===== config.mk =====
export PLATFORM = ihp-sg13g2
export DESIGN_NAME = rv32ima_mem_arbiter
export DESIGN_NICKNAME = d
export VERILOG_FILES = /design/src/rtl/rv32ima_mem_arbiter.sv
export SDC_FILE = /design/constraint.sdc
export NUM_CORES = 1
export LEC_CHECK = 0
export ABC_AREA = 1
export BUFFER_PORTS_ARGS = -buffer_cell sg13g2_buf_2
export CORE_MARGIN = 20
export CORE_UTILIZATION = 30
export CTS_CLUSTER_DIAMETER = 120
export DETAILED_ROUTE_END_ITERATION = 10
export HOLD_SLACK_MARGIN = 0.08
export PLACE_DENSITY = 0.84
export SYNTH_ARGS = -nofsm -noshare
export SYNTH_HDL_FRONTEND = slang
export SYNTH_SLANG_ARGS = --single-unit

===== constraint.sdc =====
create_clock -name clk -period 1.35 [get_ports clk]
set_input_delay 0.135 -clock clk [delete_from_list [all_inputs] [get_ports clk]]
set_output_delay 0.135 -clock clk [all_outputs]
set_load 0.01 [all_outputs]

===== src/rtl/rv32ima_mem_arbiter.sv =====
// rv32ima_mem_arbiter: two-master arbiter in front of the shared single-port memory.
// M0 is the instruction fetch port and M1 is the load/store/AMO port.
// M1 normally has priority. A starvation counter bounds how long a waiting
// fetch can be held off. An M1 lock keeps the bus on M1 across an
// A-extension read-modify-write sequence.
// Responses have a fixed latency. They are steered back to the issuing
// master by a tag shift register that is LATENCY stages deep.
module rv32ima_mem_arbiter #(
  parameter int AW         = 32,
  parameter int DW         = 32,
  parameter int LATENCY    = 1,
  parameter int STARVE_MAX = 4
) (
  input  logic            clk,
  input  logic            rst,
  input  logic            m0_req,
  input  logic [AW-1:0]   m0_addr,
  output logic            m0_gnt,
  output logic            m0_rvalid,
  output logic [DW-1:0]   m0_rdata,
  input  logic            m1_req,
  input  logic [AW-1:0]   m1_addr,
  input  logic            m1_we,
  input  logic [DW/8-1:0] m1_wstrb,
  input  logic [DW-1:0]   m1_wdata,
  input  logic            m1_lock,
  output logic            m1_gnt,
  output logic            m1_rvalid,
  output logic [DW-1:0]   m1_rdata,
  output logic            s_req,
  output logic [AW-1:0]   s_addr,
  output logic            s_we,
  output logic [DW/8-1:0] s_wstrb,
  output logic [DW-1:0]   s_wdata,
  input  logic            s_ready,
  input  logic            s_rvalid,
  input  logic [DW-1:0]   s_rdata
);

  typedef enum logic {IDLE, LOCKED} state_t;

  localparam logic [3:0] STARVE_LIM = 4'(STARVE_MAX);

  state_t             state, state_next;
  logic [3:0]         starve_cnt, starve_next;
  logic               win_m0, win_m1;
  logic [LATENCY-1:0] tag_valid;
  logic [LATENCY-1:0] tag_id;

  // Winner selection: while locked only M1 may win; otherwise M1 wins unless fetch has starved
  always_comb begin
    win_m0 = 1'b0;
    win_m1 = 1'b0;
    if (!rst) begin
      if (state == LOCKED) begin
        win_m1 = m1_req;
      end else if (m0_req && m1_req) begin
        if (starve_cnt == STARVE_LIM) win_m0 = 1'b1;
        else                          win_m1 = 1'b1;
      end else begin
        win_m0 = m0_req;
        win_m1 = m1_req;
      end
    end
  end

  // Forward the winner's request fields to memory; grants only complete when memory is ready
  always_comb begin
    s_req   = win_m0 | win_m1;
    s_addr  = win_m1 ? m1_addr : m0_addr;
    s_we    = win_m1 & m1_we;
    s_wstrb = win_m1 ? m1_wstrb : '0;
    s_wdata = m1_wdata;
    m0_gnt  = win_m0 & s_ready;
    m1_gnt  = win_m1 & s_ready;
  end

  // Lock FSM and starvation counter next-state; both only move on cycles where memory is ready
  always_comb begin
    state_next  = state;
    starve_next = starve_cnt;
    if (m1_gnt) begin
      state_next = m1_lock ? LOCKED : IDLE;
    end
    if (s_ready && state == IDLE) begin
      if (m0_gnt || !m0_req) begin
        starve_next = 4'd0;
      end else if (m1_gnt && starve_cnt != STARVE_LIM) begin
        starve_next = starve_cnt + 4'd1;
      end
    end
  end

  // Lock FSM and starvation counter registers
  always_ff @(posedge clk) begin
    if (rst) begin
      state      <= IDLE;
      starve_cnt <= 4'd0;
    end else begin
      state      <= state_next;
      starve_cnt <= starve_next;
    end
  end

  // Tag pipe: records which master owns each in-flight access; cleared on reset so stale responses are dropped
  always_ff @(posedge clk) begin
    if (rst) begin
      tag_valid <= '0;
      tag_id    <= '0;
    end else begin
      tag_valid[0] <= s_req & s_ready;
      tag_id[0]    <= win_m1;
      for (int i = 1; i < LATENCY; i++) begin
        tag_valid[i] <= tag_valid[i-1];
        tag_id[i]    <= tag_id[i-1];
      end
    end
  end

  // Response steering: the oldest tag decides which master sees s_rvalid; data goes to both
  always_comb begin
    m0_rvalid = !rst && s_rvalid && tag_valid[LATENCY-1] && !tag_id[LATENCY-1];
    m1_rvalid = !rst && s_rvalid && tag_valid[LATENCY-1] &&  tag_id[LATENCY-1];
    m0_rdata  = s_rdata;
    m1_rdata  = s_rdata;
  end

endmodule


===== ihp-sg13g2_excerpts/config.mk =====
# Excerpt of ihp-sg13g2/config.mk
# The design's config.mk overrides what is set with ?=.
export DONT_USE_CELLS += \
sg13g2_lgcp_1 \
sg13g2_sighold \
sg13g2_slgcp_1 \
sg13g2_dfrbp_2
export IO_PLACER_V ?= Metal2
export IO_PLACER_H ?= Metal3
export MIN_ROUTING_LAYER    ?= Metal2
export MAX_ROUTING_LAYER    ?= Metal5

===== ihp-sg13g2_excerpts/tech.lef =====
# Excerpt of ihp-sg13g2/lef/sg13g2_tech.lef
LAYER Metal1
  TYPE ROUTING ;
  DIRECTION HORIZONTAL ;
  PITCH 0.42 ;
  WIDTH 0.16 ;
END Metal1
LAYER Metal2
  TYPE ROUTING ;
  DIRECTION VERTICAL ;
  PITCH 0.48 ;
  WIDTH 0.20 ;
END Metal2
LAYER Metal3
  TYPE ROUTING ;
  DIRECTION HORIZONTAL ;
  PITCH 0.42 ;
  WIDTH 0.20 ;
END Metal3
LAYER Metal4
  TYPE ROUTING ;
  DIRECTION VERTICAL ;
  PITCH 0.48 ;
  WIDTH 0.20 ;
END Metal4
LAYER Metal5
  TYPE ROUTING ;
  DIRECTION HORIZONTAL ;
  PITCH 0.42 ;
  WIDTH 0.20 ;
END Metal5
# Excerpt of ihp-sg13g2/lef/sg13g2_stdcell.lef
SITE CoreSite
  CLASS CORE ;
  SIZE 0.48 BY 3.78 ;
END CoreSite

===== ihp-sg13g2_excerpts/setRC.tcl =====
# Excerpt of ihp-sg13g2/setRC.tcl
# kohm/um and pF/um, for estimates until the routed wires are extracted.
set_layer_rc -layer Metal2 -resistance 2.53519E-03 -capacitance 1.69121E-04
set_layer_rc -layer Metal3 -resistance 1.54329E-03 -capacitance 1.82832E-04
set_layer_rc -layer Metal4 -resistance 6.31424E-04 -capacitance 1.66454E-04
set_layer_rc -layer Metal5 -resistance 6.84051E-04 -capacitance 8.57431E-05
set_wire_rc -signal -resistance 2.07259E-03 -capacitance 1.73072E-04
set_wire_rc -clock -resistance 2.48603E-03 -capacitance 1.44812E-04

===== ihp-sg13g2_excerpts/cells.lib =====
/* An excerpt, not the whole library; the values are those that the flow read. Cells: for some kinds
   of gate, the type with the most instances after synthesis (run 1). Some cells of the worst setup
   path after layout (run 1) are included. Some of that path's arcs have their delay table, with
   only the index points near the path's slews and loads. Where several tables fit an arc's edges,
   the slowest sets its delay; tables that set no delay on this path are left out. The other tables
   are samples, cut to their first index points. Everything else is left out. */
/* ihp-sg13g2/lib/sg13g2_stdcell_typ_1p20V_25C.lib */
library (sg13g2_stdcell_typ_1p20V_25C) {
  delay_model : table_lookup;
  capacitive_load_unit (1,pf);
  leakage_power_unit : "1pW";
  time_unit : "1ns";
  voltage_unit : "1V";
  nom_temperature : 25;
  nom_voltage : 1.2;
  operating_conditions (sg13g2_stdcell_typ_1p20V_25C) {
    process : 1;
    temperature : 25;
    voltage : 1.2;
  }
  power_lut_template (POWER_7x7ds1) {
    variable_1 : input_transition_time;
    variable_2 : total_output_net_capacitance;
  }
  lu_table_template (TIMING_DELAY_7x7ds1) {
    variable_1 : input_net_transition;
    variable_2 : total_output_net_capacitance;
  }
  cell (sg13g2_buf_1) {
    area : 7.2576;
    cell_leakage_power : 110.317;
    pin (X) {
      direction : "output";
      function : "A";
      internal_power () {
        related_pin : "A";
        rise_power (POWER_7x7ds1) {
          index_1 ("0.0186, 0.0966, 0.174");
          index_2 ("0.001, 0.0234, 0.039");
          values ( \
            "0.00571442, 0.00612442, 0.00611389", \
            "0.00544305, 0.00577911, 0.00585591", \
            "0.00548104, 0.00572757, 0.00573619" \
          );
        }
      }
    }
    pin (A) {
      direction : "input";
      capacitance : 0.00226339;
    }
  }
  cell (sg13g2_buf_2) {
    area : 9.072;
    pin (X) {
      direction : "output";
      function : "A";
      timing () {
        related_pin : "A";
        timing_sense : positive_unate;
        timing_type : combinational;
        cell_rise (TIMING_DELAY_7x7ds1) {
          index_1 ("0.0186, 0.0966");
          index_2 ("0.001, 0.0468");
          values ( \
            "0.0560683, 0.126202", \
            "0.0935084, 0.164723" \
          );
        }
        cell_fall (TIMING_DELAY_7x7ds1) {
          index_1 ("0.0186, 0.0966, 0.174");
          index_2 ("0.001, 0.0468, 0.078");
          values ( \
            "0.0610477, 0.122568, 0.157706", \
            "0.0973287, 0.160149, 0.195372", \
            "0.121182, 0.185907, 0.221283" \
          );
        }
      }
    }
    pin (A) {
      direction : "input";
      capacitance : 0.00261926;
    }
  }
  cell (sg13g2_buf_8) {
    area : 23.5872;
    pin (X) {
      direction : "output";
      function : "A";
      timing () {
        related_pin : "A";
        timing_sense : positive_unate;
        timing_type : combinational;
        cell_rise (TIMING_DELAY_7x7ds1) {
          index_1 ("0.0186, 0.0966, 0.174");
          index_2 ("0.001, 0.1872");
          values ( \
            "0.0558704, 0.128711", \
            "0.0936785, 0.167695", \
            "0.118276, 0.194256" \
          );
        }
      }
    }
    pin (A) {
      direction : "input";
      capacitance : 0.00856578;
    }
  }
  cell (sg13g2_dfrbpq_1) {
    area : 48.9888;
    pin (Q) {
      direction : "output";
      function : "IQ";
      timing () {
        related_pin : "CLK";
        timing_sense : non_unate;
        timing_type : rising_edge;
        cell_fall (TIMING_DELAY_7x7ds1) {
          index_1 ("0.0186, 0.0966");
          index_2 ("0.001, 0.0234");
          values ( \
            "0.154285, 0.209118", \
            "0.191894, 0.246853" \
          );
        }
      }
    }
    pin (CLK) {
      direction : "input";
      capacitance : 0.00276968;
    }
    pin (D) {
      direction : "input";
      capacitance : 0.00141962;
    }
    pin (RESET_B) {
      direction : "input";
      capacitance : 0.00508666;
    }
    ff (IQ,IQN) {
      clear : "RESET_B'";
      clocked_on : "CLK";
      next_state : "D";
    }
  }
  cell (sg13g2_inv_1) {
    area : 5.4432;
    cell_leakage_power : 63.0032;
    pin (Y) {
      direction : "output";
      function : "!(A)";
    }
    pin (A) {
      direction : "input";
      capacitance : 0.00286745;
    }
  }
  cell (sg13g2_inv_2) {
    area : 7.2576;
    pin (Y) {
      direction : "output";
      function : "!(A)";
      timing () {
        related_pin : "A";
        timing_sense : negative_unate;
        timing_type : combinational;
        cell_rise (TIMING_DELAY_7x7ds1) {
          index_1 ("0.0186, 0.0966");
          index_2 ("0.001, 0.0468");
          values ( \
            "0.0178818, 0.0843021", \
            "0.0336635, 0.126716" \
          );
        }
      }
    }
    pin (A) {
      direction : "input";
      capacitance : 0.00567488;
    }
  }
  cell (sg13g2_mux2_1) {
    area : 18.144;
    cell_leakage_power : 246.339;
    pin (X) {
      direction : "output";
      function : "(!S*A0)+(S*A1)";
      timing () {
        related_pin : "S";
        timing_sense : negative_unate;
        timing_type : combinational;
        when : "(A0 * !A1)";
        cell_fall (TIMING_DELAY_7x7ds1) {
          index_1 ("0.0186, 0.0966");
          index_2 ("0.001, 0.0234");
          values ( \
            "0.138607, 0.204684", \
            "0.171992, 0.237997" \
          );
        }
      }
      internal_power () {
        related_pin : "S";
        rise_power (POWER_7x7ds1) {
          index_1 ("0.0186, 0.0966, 0.174");
          index_2 ("0.001, 0.0234");
          values ( \
            "0.00907677, 0.00945737", \
            "0.00898543, 0.00934673", \
            "0.00895423, 0.00924473" \
          );
        }
      }
    }
    pin (A0) {
      direction : "input";
      capacitance : 0.00278055;
    }
    pin (A1) {
      direction : "input";
      capacitance : 0.00288461;
    }
    pin (S) {
      direction : "input";
      capacitance : 0.00505031;
    }
  }
  cell (sg13g2_nand2_1) {
    area : 7.2576;
    cell_leakage_power : 81.2456;
    pin (Y) {
      direction : "output";
      function : "!(A*B)";
    }
    pin (A) {
      direction : "input";
      capacitance : 0.00288593;
    }
    pin (B) {
      direction : "input";
      capacitance : 0.00297812;
    }
  }
  cell (sg13g2_nand2_2) {
    area : 10.8864;
    pin (Y) {
      direction : "output";
      function : "!(A*B)";
      timing () {
        related_pin : "A";
        timing_sense : negative_unate;
        timing_type : combinational;
        cell_rise (TIMING_DELAY_7x7ds1) {
          index_1 ("0.0186, 0.0966, 0.174");
          index_2 ("0.001, 0.0468");
          values ( \
            "0.0204448, 0.0866931", \
            "0.0389719, 0.129352", \
            "0.0479238, 0.162963" \
          );
        }
      }
    }
    pin (A) {
      direction : "input";
      capacitance : 0.00559162;
    }
    pin (B) {
      direction : "input";
      capacitance : 0.00571313;
    }
  }
}

* Use of the excerpt's cells after synthesis (run 1)
** Instances and area
- buf_1 :: count 96, area 696.7 um^2
- mux2_1 :: count 32, area 580.6 um^2
- inv_1 :: count 14, area 76.2 um^2
- nand2_1 :: count 10, area 72.6 um^2
- dfrbpq_1 :: count 7, area 342.9 um^2
- nand2_2 :: count 6, area 65.3 um^2
- inv_2 :: count 4, area 29.0 um^2
- buf_8 :: count 2, area 47.2 um^2
- other types (15) :: count 43, area 444.5 um^2
- total :: count 214, area 2355.1 um^2

* Slew, load and delay along the final worst setup path (run 1)
Extracted parasitics: loads include the wires, and delays are computed at the effective capacitance, not at the whole load.
** Start of the path
- Kind :: reg2out
- Launch clock arrival :: 0.1586 ns
** Arcs
- dfrbpq_1 :: pins CLK -> Q, transitions rise -> fall, input wire delay 0.0000 ns, slew at the input 0.0332 ns, fanout 3, load 0.0147 pF, arc delay 0.1947 ns, output arrival 0.3534 ns
- inv_2 :: pins A -> Y, transitions fall -> rise, input wire delay 0.0002 ns, slew at the input 0.0532 ns, fanout 1, load 0.0063 pF, arc delay 0.0339 ns, output arrival 0.3875 ns
- nand2_2 :: pins A -> Y, transitions rise -> fall, input wire delay 0.0000 ns, slew at the input 0.0262 ns, fanout 2, load 0.0127 pF, arc delay 0.0559 ns, output arrival 0.4434 ns
- inv_2 :: pins A -> Y, transitions fall -> rise, input wire delay 0.0001 ns, slew at the input 0.0515 ns, fanout 2, load 0.0082 pF, arc delay 0.0368 ns, output arrival 0.4802 ns
- nand3_1 :: pins A -> Y, transitions rise -> fall, input wire delay 0.0001 ns, slew at the input 0.0292 ns, fanout 1, load 0.0061 pF, arc delay 0.0786 ns, output arrival 0.5589 ns
- nand2_2 :: pins A -> Y, transitions fall -> rise, input wire delay 0.0000 ns, slew at the input 0.0766 ns, fanout 2, load 0.0147 pF, arc delay 0.0594 ns, output arrival 0.6183 ns
- buf_8 :: pins A -> X, transitions rise -> rise, input wire delay 0.0002 ns, slew at the input 0.0484 ns, fanout 8, load 0.0390 pF, arc delay 0.0850 ns, output arrival 0.7034 ns
- buf_2 :: pins A -> X, transitions rise -> rise, input wire delay 0.0004 ns, slew at the input 0.0328 ns, fanout 7, load 0.0394 pF, arc delay 0.1216 ns, output arrival 0.8254 ns
- mux2_1 :: pins S -> X, transitions rise -> fall, input wire delay 0.0004 ns, slew at the input 0.0890 ns, fanout 1, load 0.0055 pF, arc delay 0.1820 ns, output arrival 1.0078 ns
- buf_2 :: pins A -> X, transitions fall -> fall, input wire delay 0.0001 ns, slew at the input 0.0410 ns, fanout 1, load 0.0184 pF, arc delay 0.0948 ns, output arrival 1.1026 ns
** End of the path
- Arrival :: 1.1030 ns
- Required time :: 1.2150 ns
- Path slack :: 0.1120 ns

==> impl_results.md, run 1 <==
- CTS buffer count: 3
- Initial antenna violation count: 0
- Crit end category: output pin
- Combinational Power Share: 40.7%
- Via count: 1,263
- Final instance area: 2800 µm²
- Critical-path maximum fanout: 8
- Pint: 0.545 mW
- Worst Setup Slack post-DPL: 0.202 ns
- Global-route wire length before repair: 10,300 µm
- Via count of the first global-routing pass: 1,420
- Count of antenna-violating nets left after detailed routing: 0
- Final-report max-slew violation count: 0
- Path category of the worst min-delay check: primary input to register
- Core occupancy in the finished layout: 38.1%
- Clock Sinks: 7
- Total negative setup slack: 0 ns
- Total gr overflow: 0
- Leakage component of the power: 300 nW
- Yosys cell types: 23
- Aggregate routed wire length: 7270 µm
- Yosys warns: 1
- Worst supply voltage drop on vdd: 0.00192 V
- Setup violators final: 0
- Switching power total: 0.175 mW
- Die Ht: 129 µm
- Final Worst Setup Slack: 0.112 ns
- Routed Metal4 length: 272 µm
- Routed Metal2 length: 4250 µm
- Critical path arrival: 1.10 ns
- Setup repair after global routing missed its margin: no
- Site Rows: 22
- Number of buffers on the longest clock path: 2
- Maximum number of pins on one net before global-route repair: 9
- # nets final: 391
- Placed Instances: 246
- Slew margin rel.: 92.0%
- Total count of hold-check failures in the final report: 0
- Max stage delay cell, worst path: dfrbpq_1
- Total power density per cell area: 257 nW/µm²
- Most frequent cells in the layout: buf_2 (120), mux2_1 (32), inv_1 (15)
- Number of buffers inserted by hold repair at cts: 0
- Synthesized instance count: 214
- Post-DP HPWL: 6580 µm
- Clock transition time at the flip-flop clock pins of the worst setup and hold paths: 0.03 ns
- Stage delay of the slowest cell on the critical path: 0.19 ns
- PortBufs: 117
- Final Total Pwr: 0.720 mW
- Number of levels in the clock H-tree: 1
- Finished Layout Cells: 250
- Remaining routing DRC violations: 0
- Insertion delay of the later-clocked pin in the worst-skew pair: 0.16 ns
- Reg power frac: 41.1%
- Worst-case hold slack: 0.140 ns
- Metal3 Usage GRT: 8.18%
- Final worst path period share: 91.7%
- CP Data Required Time: 1.22 ns
- Switching fraction of total power: 24.3%
- Max cap viols: 0
- Routed len/inst: 29.1 µm
- Starting utilization of the core area: 32.1%
- Global-route usage over all layers: 5.84%
- Top-level I/O count: 278
- Transition time at the pin with the least slew margin: 0.201 ns
- Dpl cell area: 2740 µm²
- Clock network fraction of design power: 18.2%
- Number of max-fanout violations in the final report: 0
- CTS tree: built
- Die extent in x: 129 µm
- Highest-utilization routing layer at the global route stage: Metal2
- Run status: finished, final reports clean
- Core box area: 7340 µm²
- Category of the worst setup path launch point: register
- GP Congestion: 0.576
- Seq/Total Area, Yosys: 14.6%
- Highest achievable clock rate: 808 MHz
- Critical setup path kind: register to output pin
- Tap cell instance count: 0
- Metal4 track demand over resource in global routing: 1.04%
- Commonest non-fill, non-tap cell in the layout: buf_2
- Family of cells with the greatest summed delay on the critical path: buffers and inverters
- Number of buffers added for setup after CTS: 0
- Metal2 Resource Use GR: 15.1%
- Total die area: 16,500 µm²
- Cells along the critical path: inv_2, nand2_2, inv_2, nand3_1, nand2_2, buf_8, buf_2, mux2_1, buf_2
- Final clock skew: 0.000461 ns
- Metal3 WL: 2750 µm
- Crit path buf inv count: 5
- Fraction of final layout cells sized beyond drive strength 1: 57.2%
- Violation count after the first detailed-route iteration: 18
- Root Buffer: buf_4
- Area growth from synthesis to final layout: 18.9%
- Flop and latch count out of synthesis: 7
- Detailed Routing Iterations Pass 1: 4
- Post-Synthesis Mean Instance Area: 11.0 µm²
- ANT cells: 0
- Area of the mapped netlist: 2360 µm²
- Drt via density: 5.05
- Tmin final: 1.24 ns
## worst paths after layout
kind                                                  from                    endpoint  slack [ns]  depth (start not counted)
worst max-delay path                    state$_SDFFE_PP0P_                   s_addr[1]        0.11                          9
worst min-delay path                               m1_lock          state$_SDFFE_PP0P_        0.14                          3
worst max register to register          state$_SDFFE_PP0P_          state$_SDFFE_PP0P_        0.40                          9
worst min register to register  starve_cnt[1]$_SDFFE_PP0P_  starve_cnt[1]$_SDFFE_PP0P_        0.33                          2
## state kept, by name (all words and copies together) (netlist names)
signal      cells
starve_cnt      4
state           1
tag_id          1
tag_valid       1
## logic make-up (layout without fill, tap and decap cells)
group	Yosys count	in the layout	share of synthesized area (%)
buffers and inverters	118	148	38.6
DFF	7	7	14.6
other	1	7	0.308
muxes	32	32	24.7
AOI/OAI and AO/OA	4	4	1.77
and+or+nand+nor	52	52	20.1
## layer usage
layer	share of wire, %	vias to the layer above
Metal4	3.7	2
Metal2	58	564
Metal5	0.014	-
Metal1	-	649
Metal3	38	48
## power groups by stage
stage	clock network [mW]	registers (mW)	logic [mW]
3_3_place_gp	0	0.298	0.286
5_1_grt	0.148	0.297	0.318
4_1_cts	0.139	0.296	0.294
2_1_floorplan	0	0.298	0.238
3_5_place_dp	0	0.299	0.292
6_report	0.131	0.296	0.293
## final cells by class
type / instances / area [µm²]
Timing Repair Buffer: 126 / 1160
Clock inverter: 1 / 5.44
Clock buffer: 3 / 43.5
Tie cell: 7 / 50.8
Sequential cell: 7 / 343
Multi-Input combinational cell: 88 / 1100
Inverter: 18 / 105
Fill cell: 497 / 4550
## synthesized netlist by cell type
master	n	area, µm²
dfrbpq_1	7	343
nand2_1	10	72.6
tiehi	1	7.26
a21oi_2	1	14.5
nor2_1	8	58.1
buf_4	1	14.5
nor4_1	2	21.8
buf_1	96	697
nand2_2	6	65.3
nand3_1	7	63.5
inv_2	4	29.0
nor2_2	6	65.3
mux2_1	32	581
nor2b_1	8	72.6
o21ai_1	1	9.07
buf_8	2	47.2
buf_16	1	45.4
inv_1	14	76.2
nand2b_1	1	9.07
nand4_1	1	10.9
a21oi_1	2	18.1
nor3_1	2	18.1
nor3_2	1	16.3
## timing repair
item                                    CTS  global route
gates resized for setup                   0             4
hold endpoints to repair                  0             0
endpoints found under the setup margin    0            17
## tightest hold or removal path, stage by stage
cell	delay, ns
buf_2	0.06
inv_1	0.03
a21oi_1	0.05
(Power assumes the default switching activity.)
==> run 2: changes to the inputs <==
--- a/config.mk
+++ b/config.mk
@@ -6,13 +6,12 @@
 export NUM_CORES = 1
 export LEC_CHECK = 0
 export ABC_AREA = 1
-export BUFFER_PORTS_ARGS = -buffer_cell sg13g2_buf_2
-export CORE_MARGIN = 20
+export BUFFER_PORTS_ARGS = -buffer_cell sg13g2_buf_4
 export CORE_UTILIZATION = 30
 export CTS_CLUSTER_DIAMETER = 120
 export DETAILED_ROUTE_END_ITERATION = 10
 export HOLD_SLACK_MARGIN = 0.08
-export PLACE_DENSITY = 0.84
+export PLACE_DENSITY = 0.82
 export SYNTH_ARGS = -nofsm -noshare
 export SYNTH_HDL_FRONTEND = slang
 export SYNTH_SLANG_ARGS = --single-unit
==> run 2 against run 1 <==
Effect of this change: utilization up 7.5 points; via count down 2.8%; non-clock buffer count unchanged; flip-flop and latch count unchanged; register-to-register slack about the same; clock power up 3%; clock-buffer cell count unchanged; clock skew up 0.00076 ns; combinational power up 32%; total power up 14%; critical path type unchanged; largest power group is now combinational cells.
==> impl_results.md, run 2 (same netlist as run 1, synthesis figures left out) <==
- # nets final: 391 (unchanged)
- Crit end category: output pin
- Category of the worst setup path launch point: register
- Clock Sinks: 7 (unchanged)
- Tap cell instance count: 0 (unchanged)
- Top-level I/O count: 278 (unchanged)
- Detailed Routing Iterations Pass 1: 4 (unchanged)
- Worst Setup Slack post-DPL: 0.209 ns (+0.00726 ns)
- Die extent in x: 124 µm (-3.9%)
- Aggregate routed wire length: 6760 µm (-7.0%)
- Remaining routing DRC violations: 0 (unchanged)
- Core box area: 7680 µm² (+4.5%)
- Number of buffers on the longest clock path: 2 (unchanged)
- Number of levels in the clock H-tree: 1 (unchanged)
- Post-DP HPWL: 6240 µm (-5.3%)
- Final worst path period share: 89.1% (-2.6 points)
- Final Total Pwr: 0.818 mW (+14%)
- Depth of the worst hold-timing path: 3 (unchanged)
- ANT cells: 0 (unchanged)
- Clock network fraction of design power: 16.4% (-1.8 points)
- Reg power frac: 36.1% (-5.0 points)
- Total power density per cell area: 233 nW/µm² (-9.3%)
- Starting utilization of the core area: 30.7% (-1.4 points)
- Highest achievable clock rate: 831 MHz (+2.9%)
- GP Congestion: 0.589 (+2.3%)
- Critical-path maximum fanout: 8 (unchanged)
- Site Rows: 23 (+4.5%)
- Commonest non-fill, non-tap cell in the layout: buf_4
- Switching power total: 0.181 mW (+3.6%)
- Pint: 0.637 mW (+17%)
- PortBufs: 117 (unchanged)
- Routed len/inst: 27.0 µm (-7.0%)
- Setup repair after global routing missed its margin: no
- Worst reg-to-reg path cell count: 8 (-1)
- Core occupancy in the finished layout: 45.7% (+7.5 points)
- Combinational Power Share: 47.4% (+6.7 points)
- Final-report max-slew violation count: 0 (unchanged)
- Total die area: 15,300 µm² (-7.6%)
- CTS buffer count: 3 (unchanged)
- Via count of the first global-routing pass: 1,335 (-6.0%)
- Setup violators final: 0 (unchanged)
- Clock transition time at the flip-flop clock pins of the worst setup and hold paths: 0.04 ns (about the same)
- Dpl cell area: 3440 µm² (+26%)
- Leakage component of the power: 297 nW (-0.88%)
- Area growth from synthesis to final layout: 48.8%
- Path category of the worst min-delay check: primary input to register
- Violation count after the first detailed-route iteration: 38 (+20)
- Global-route usage over all layers: 5.83% (-0.0085 points)
- CP Data Required Time: 1.22 ns (about the same)
- Critical setup path kind: register to output pin
- Total count of hold-check failures in the final report: 0 (unchanged)
- Total negative setup slack: 0 ns (unchanged)
- Die Ht: 124 µm (-3.9%)
- Insertion delay of the later-clocked pin in the worst-skew pair: 0.16 ns (about the same)
- Fraction of final layout cells sized beyond drive strength 1: 57.6% (+0.40 points)
- FILL cells: 466 (-6.2%)
- Total gr overflow: 0 (unchanged)
- Root Buffer: buf_4
- Tmin final: 1.20 ns (-0.0353 ns)
- Initial antenna violation count: 0 (unchanged)
- Worst supply voltage drop on vdd: 0.00164 V (-14%)
- Register bank with the most flops: starve_cnt
- Final clock skew: 0.00122 ns (+0.000759 ns)
- Maximum number of pins on one net before global-route repair: 9 (unchanged)
- Final instance area: 3510 µm² (+25%)
- Most frequent cells in the layout: buf_4 (120), mux2_1 (32), inv_1 (15)
- Run status: finished, final reports clean
- CTS tree: built
- Max cap viols: 0 (unchanged)
- Final Worst Setup Slack: 0.147 ns (+0.0353 ns)
- Via count: 1,228 (-2.8%)
- Number of max-fanout violations in the final report: 0 (unchanged)
- Drt via density: 4.91 (-2.8%)
- Count of antenna-violating nets left after detailed routing: 0 (unchanged)
- Transition time at the pin with the least slew margin: 0.183 ns (-0.0187 ns)
- Global-route wire length before repair: 9990 µm (-2.7%)
- Slew margin rel.: 92.7% (+0.74 points)
- Flip-flop count of the largest register, all copies and words added: 4 (unchanged)
- Switching fraction of total power: 22.2% (-2.1 points)
- Critical path arrival: 1.07 ns (-0.03 ns)
==> run 2: metrics by stage <==
step | std cells | hold slack [ns]
2_1_floorplan | 220 | 0.234
3_3_place_gp | 244 | 0.270
3_5_place_dp | 244 | 0.270
4_1_cts | 248 | 0.158
5_1_grt | 250 | 0.168
6_report | 250 | 0.157
==> run 2: repair_timing <==
action	in CTS	in global routing
hold buffers	0	0
gates resized for setup	0	0
endpoints found under the setup margin	0	3
setup buffers	0	2
==> run 2: area by class of cell <==
type / count / area, µm² / share of cell area, %
tie: 7 / 50.8 / 1.45
timing repair buffer: 126 / 1860 / 53.1
inverter: 18 / 105 / 3.00
sequential: 7 / 343 / 9.78
clock buffer: 3 / 43.5 / 1.24
multi-input combinational: 88 / 1100 / 31.3
clock inverter: 1 / 5.44 / 0.155
==> run 2: path summary, 6_finish.rpt <==
kind / from / endpoint / slack (ns)
setup reg to reg: starve_cnt[0]$_SDFFE_PP0P_ / starve_cnt[3]$_SDFFE_PP0P_ / 0.39
setup / recovery: state$_SDFFE_PP0P_ / s_addr[13] / 0.15
hold / removal: m1_lock / state$_SDFFE_PP0P_ / 0.16
hold reg to reg: starve_cnt[1]$_SDFFE_PP0P_ / starve_cnt[1]$_SDFFE_PP0P_ / 0.33
==> run 2: layer usage <==
metal | GRT usage [%] | vias to the layer above | wire length [µm]
Metal1 | - | 651 | -
Metal2 | 14.2 | 540 | 3580
Metal4 | 0.431 | 0 | 128
Metal5 | 0 | - | 0
Metal3 | 9.33 | 37 | 3050
==> run 2: power by group through the flow <==
| stage | Clock, mW | Sequential [mW] | Combinational [mW] |
|---|---|---|---|
| after floorplan | 0 | 0.298 | 0.238 |
| after global placement | 0 | 0.298 | 0.384 |
| after detailed placement | 0 | 0.299 | 0.390 |
| after CTS | 0.137 | 0.296 | 0.391 |
| after global routing | 0.149 | 0.297 | 0.414 |
| final | 0.135 | 0.296 | 0.388 |
==> run 2: critical path: stages (launching register included) <==
cell      delay (ns)
dfrbpq_1        0.19
inv_2           0.04
nand2_2         0.06
inv_2           0.03
nand3_1         0.08
nand2_2         0.07
buf_8           0.10
buf_8           0.09
mux2_1          0.16
buf_4           0.08
==> run 3: changes to the inputs <==
--- a/config.mk
+++ b/config.mk
@@ -7,11 +7,13 @@
 export LEC_CHECK = 0
 export ABC_AREA = 1
 export BUFFER_PORTS_ARGS = -buffer_cell sg13g2_buf_4
-export CORE_UTILIZATION = 30
+export CELL_PAD_IN_SITES_DETAIL_PLACEMENT = 1
+export CELL_PAD_IN_SITES_GLOBAL_PLACEMENT = 1
+export CORE_UTILIZATION = 18
 export CTS_CLUSTER_DIAMETER = 120
 export DETAILED_ROUTE_END_ITERATION = 10
 export HOLD_SLACK_MARGIN = 0.08
-export PLACE_DENSITY = 0.82
+export PLACE_DENSITY = 0.86
 export SYNTH_ARGS = -nofsm -noshare
 export SYNTH_HDL_FRONTEND = slang
 export SYNTH_SLANG_ARGS = --single-unit
==> run 3 against run 2 <==
Effect of this change: sequential share of layout area is 0.18 points higher; worst hold slack lost 0.0077 ns; total power barely moved; first-iteration DRC count fell by 11%; clock-buffer cell count did not move; wire length up 12%; design area decreased by 1.8%; setup slack got worse by 0.060 ns; clock power hardly changed; clock skew is 0.0016 ns higher; die area grew 46%.
==> impl_results.md, run 3 (same netlist as run 1, synthesis figures left out) <==
- Commonest non-fill, non-tap cell in the layout: buf_4
- Violation count after the first detailed-route iteration: 34 (-11%)
- Top-level I/O count: 278 (unchanged)
- Via count of the first global-routing pass: 1,429 (+7.0%)
- Number of buffers on the longest clock path: 2 (unchanged)
- Worst setup slack for register-to-register paths: 0.30 ns (-0.09 ns)
- Register bank with the most flops: starve_cnt
- Slew margin rel.: 92.0% (-0.72 points)
- Core occupancy in the finished layout: 27.6% (-18 points)
- FILL cells: 944 (+100%)
- Routed Metal2 length: 4150 µm (+16%)
- Run status: finished, final reports clean
- Total negative setup slack: 0 ns (unchanged)
- Aggregate routed wire length: 7570 µm (+12%)
- Tmin final: 1.26 ns (+0.0598 ns)
- Initial antenna violation count: 0 (unchanged)
- Maximum number of pins on one net before global-route repair: 9 (unchanged)
- Metal3 Usage GRT: 6.91% (-2.4 points)
- Post-DP HPWL: 6840 µm (+9.7%)
- Worst Setup Slack post-DPL: 0.173 ns (-0.0365 ns)
- Die Ht: 149 µm (+21%)
- Final Worst Setup Slack: 0.0875 ns (-0.0598 ns)
- Worst-case hold slack: 0.150 ns (-0.00770 ns)
- Drt via density: 5.02 (+2.1%)
- Critical setup path kind: register to output pin
- Core box area: 12,500 µm² (+62%)
- GP Congestion: 0.580 (-1.5%)
- Total power density per cell area: 238 nW/µm² (+1.8%)
- # nets final: 390 (-0.26%)
- CTS buffer count: 3 (unchanged)
- Total gr overflow: 0 (unchanged)
- Max cap viols: 0 (unchanged)
- Global-route wire length before repair: 10,800 µm (+8.2%)
- Highest achievable clock rate: 792 MHz (-4.7%)
- Metal4 track demand over resource in global routing: 0.268% (-0.16 points)
- Global-route usage over all layers: 4.44% (-1.4 points)
- Count of antenna-violating nets left after detailed routing: 0 (unchanged)
- Path category of the worst min-delay check: primary input to register
- Critical path arrival: 1.13 ns (+0.06 ns)
- Remaining routing DRC violations: 0 (unchanged)
- Fraction of final layout cells sized beyond drive strength 1: 57.4% (-0.17 points)
- Most frequent cells in the layout: buf_4 (121), mux2_1 (32), inv_1 (15)
- Category of the worst setup path launch point: register
- Metal3 WL: 3340 µm (+9.8%)
- CTS tree: built
- Detailed Routing Iterations Pass 1: 4 (unchanged)
- Flip-flop count of the largest register, all copies and words added: 4 (unchanged)
- Insertion delay of the later-clocked pin in the worst-skew pair: 0.17 ns (about the same)
- Starting utilization of the core area: 18.9% (-12 points)
- Clock Sinks: 7 (unchanged)
- Clock transition time at the flip-flop clock pins of the worst setup and hold paths: 0.03 ns (about the same)
- Tap cell instance count: 0 (unchanged)
- Die extent in x: 149 µm (+21%)
- Routed Metal4 length: 69 µm (-46%)
- Site Rows: 29 (+26%)
- Setup repair after global routing missed its margin: yes
- Number of levels in the clock H-tree: 1 (unchanged)
- Area growth from synthesis to final layout: 46.2%
- Total die area: 22,300 µm² (+46%)
- Final clock skew: 0.00283 ns (+0.00161 ns)
- Leakage component of the power: 573 nW (+93%)
- Transition time at the pin with the least slew margin: 0.201 ns (+0.0181 ns)
- Critical-path maximum fanout: 8 (unchanged)
- Via count: 1,249 (+1.7%)
- ANT cells: 0 (unchanged)
- Final Total Pwr: 0.819 mW (about the same)
- PortBufs: 117 (unchanged)
- Root Buffer: buf_4
- Metal2 Resource Use GR: 11.1% (-3.2 points)
- Number of buffers inserted by hold repair at cts: 0 (unchanged)
- Routed len/inst: 30.4 µm (+12%)
- Number of max-fanout violations in the final report: 0 (unchanged)
- Worst supply voltage drop on vdd: 0.00242 V (+47%)
- CP Data Required Time: 1.22 ns (about the same)
- Final-report max-slew violation count: 0 (unchanged)
- Total count of hold-check failures in the final report: 0 (unchanged)
- Crit end category: output pin
- Setup violators final: 0 (unchanged)
- Highest-utilization routing layer at the global route stage: Metal2
- Final worst path period share: 93.5% (+4.4 points)
[run 3: changes by cell type in the layout (fill, tap and decap cells not counted)]
| cell | change |
|---|---|
| buf_2 | +2 |
| buf_4 | +1 |
| buf_8 | -4 |
[run 3: final timing paths]
path                         startpoint                          to  cells past startpoint
max                  state$_SDFFE_PP0P_                  s_addr[13]                      8
min reg2reg  starve_cnt[1]$_SDFFE_PP0P_  starve_cnt[1]$_SDFFE_PP0P_                      2
min                             m1_lock          state$_SDFFE_PP0P_                      3
max reg2reg          state$_SDFFE_PP0P_          state$_SDFFE_PP0P_                      9
[run 3: repair_timing]
item,CTS,global route
endpoints found under the hold margin,0,0
endpoints found under the setup margin,0,25
gates resized for setup,0,4
setup buffers,0,1
[run 3: final cells by class]
class	count	area, µm²	area share [%]
Sequential cell	7	343	9.96
Timing Repair Buffer	125	1800	52.3
Clock inverter	1	5.44	0.158
Clock buffer	3	43.5	1.26
Multi-Input combinational cell	88	1100	31.8
Inverter	18	105	3.06
Tie cell	7	50.8	1.48
[run 3: through the flow]
| stage | std cells | area (µm²) |
|---|---|---|
| floorplan | 220 | 2400 |
| global placement | 244 | 3370 |
| detailed placement | 244 | 3370 |
| CTS | 248 | 3410 |
| global route | 249 | 3440 |
| finish | 249 | 3440 |
[run 3: routing by layer]
| layer | vias up | part of all wire [%] |
|---|---|---|
| Metal1 | 645 | - |
| Metal2 | 577 | 55 |
| Metal3 | 27 | 44 |
| Metal4 | 0 | 0.91 |
| Metal5 | - | 0 |
[run 3: worst max-delay path: stages, from the launching register on]
cell and delay, ns:
dfrbpq_1 0.20, inv_2 0.03, nand2_2 0.06, inv_2 0.04
nand3_1 0.08, nand2_2 0.09, buf_2 0.17, mux2_1 0.21
buf_4 0.09
[run 3: report_power, final]
| part | internal, mW | switching [mW] | total [mW] |
|---|---|---|---|
| clock network | 0.0834 | 0.0543 | 0.138 |
| registers | 0.292 | 0.00414 | 0.296 |
| logic | 0.253 | 0.131 | 0.384 |
| total | 0.628 | 0.190 | 0.819 |
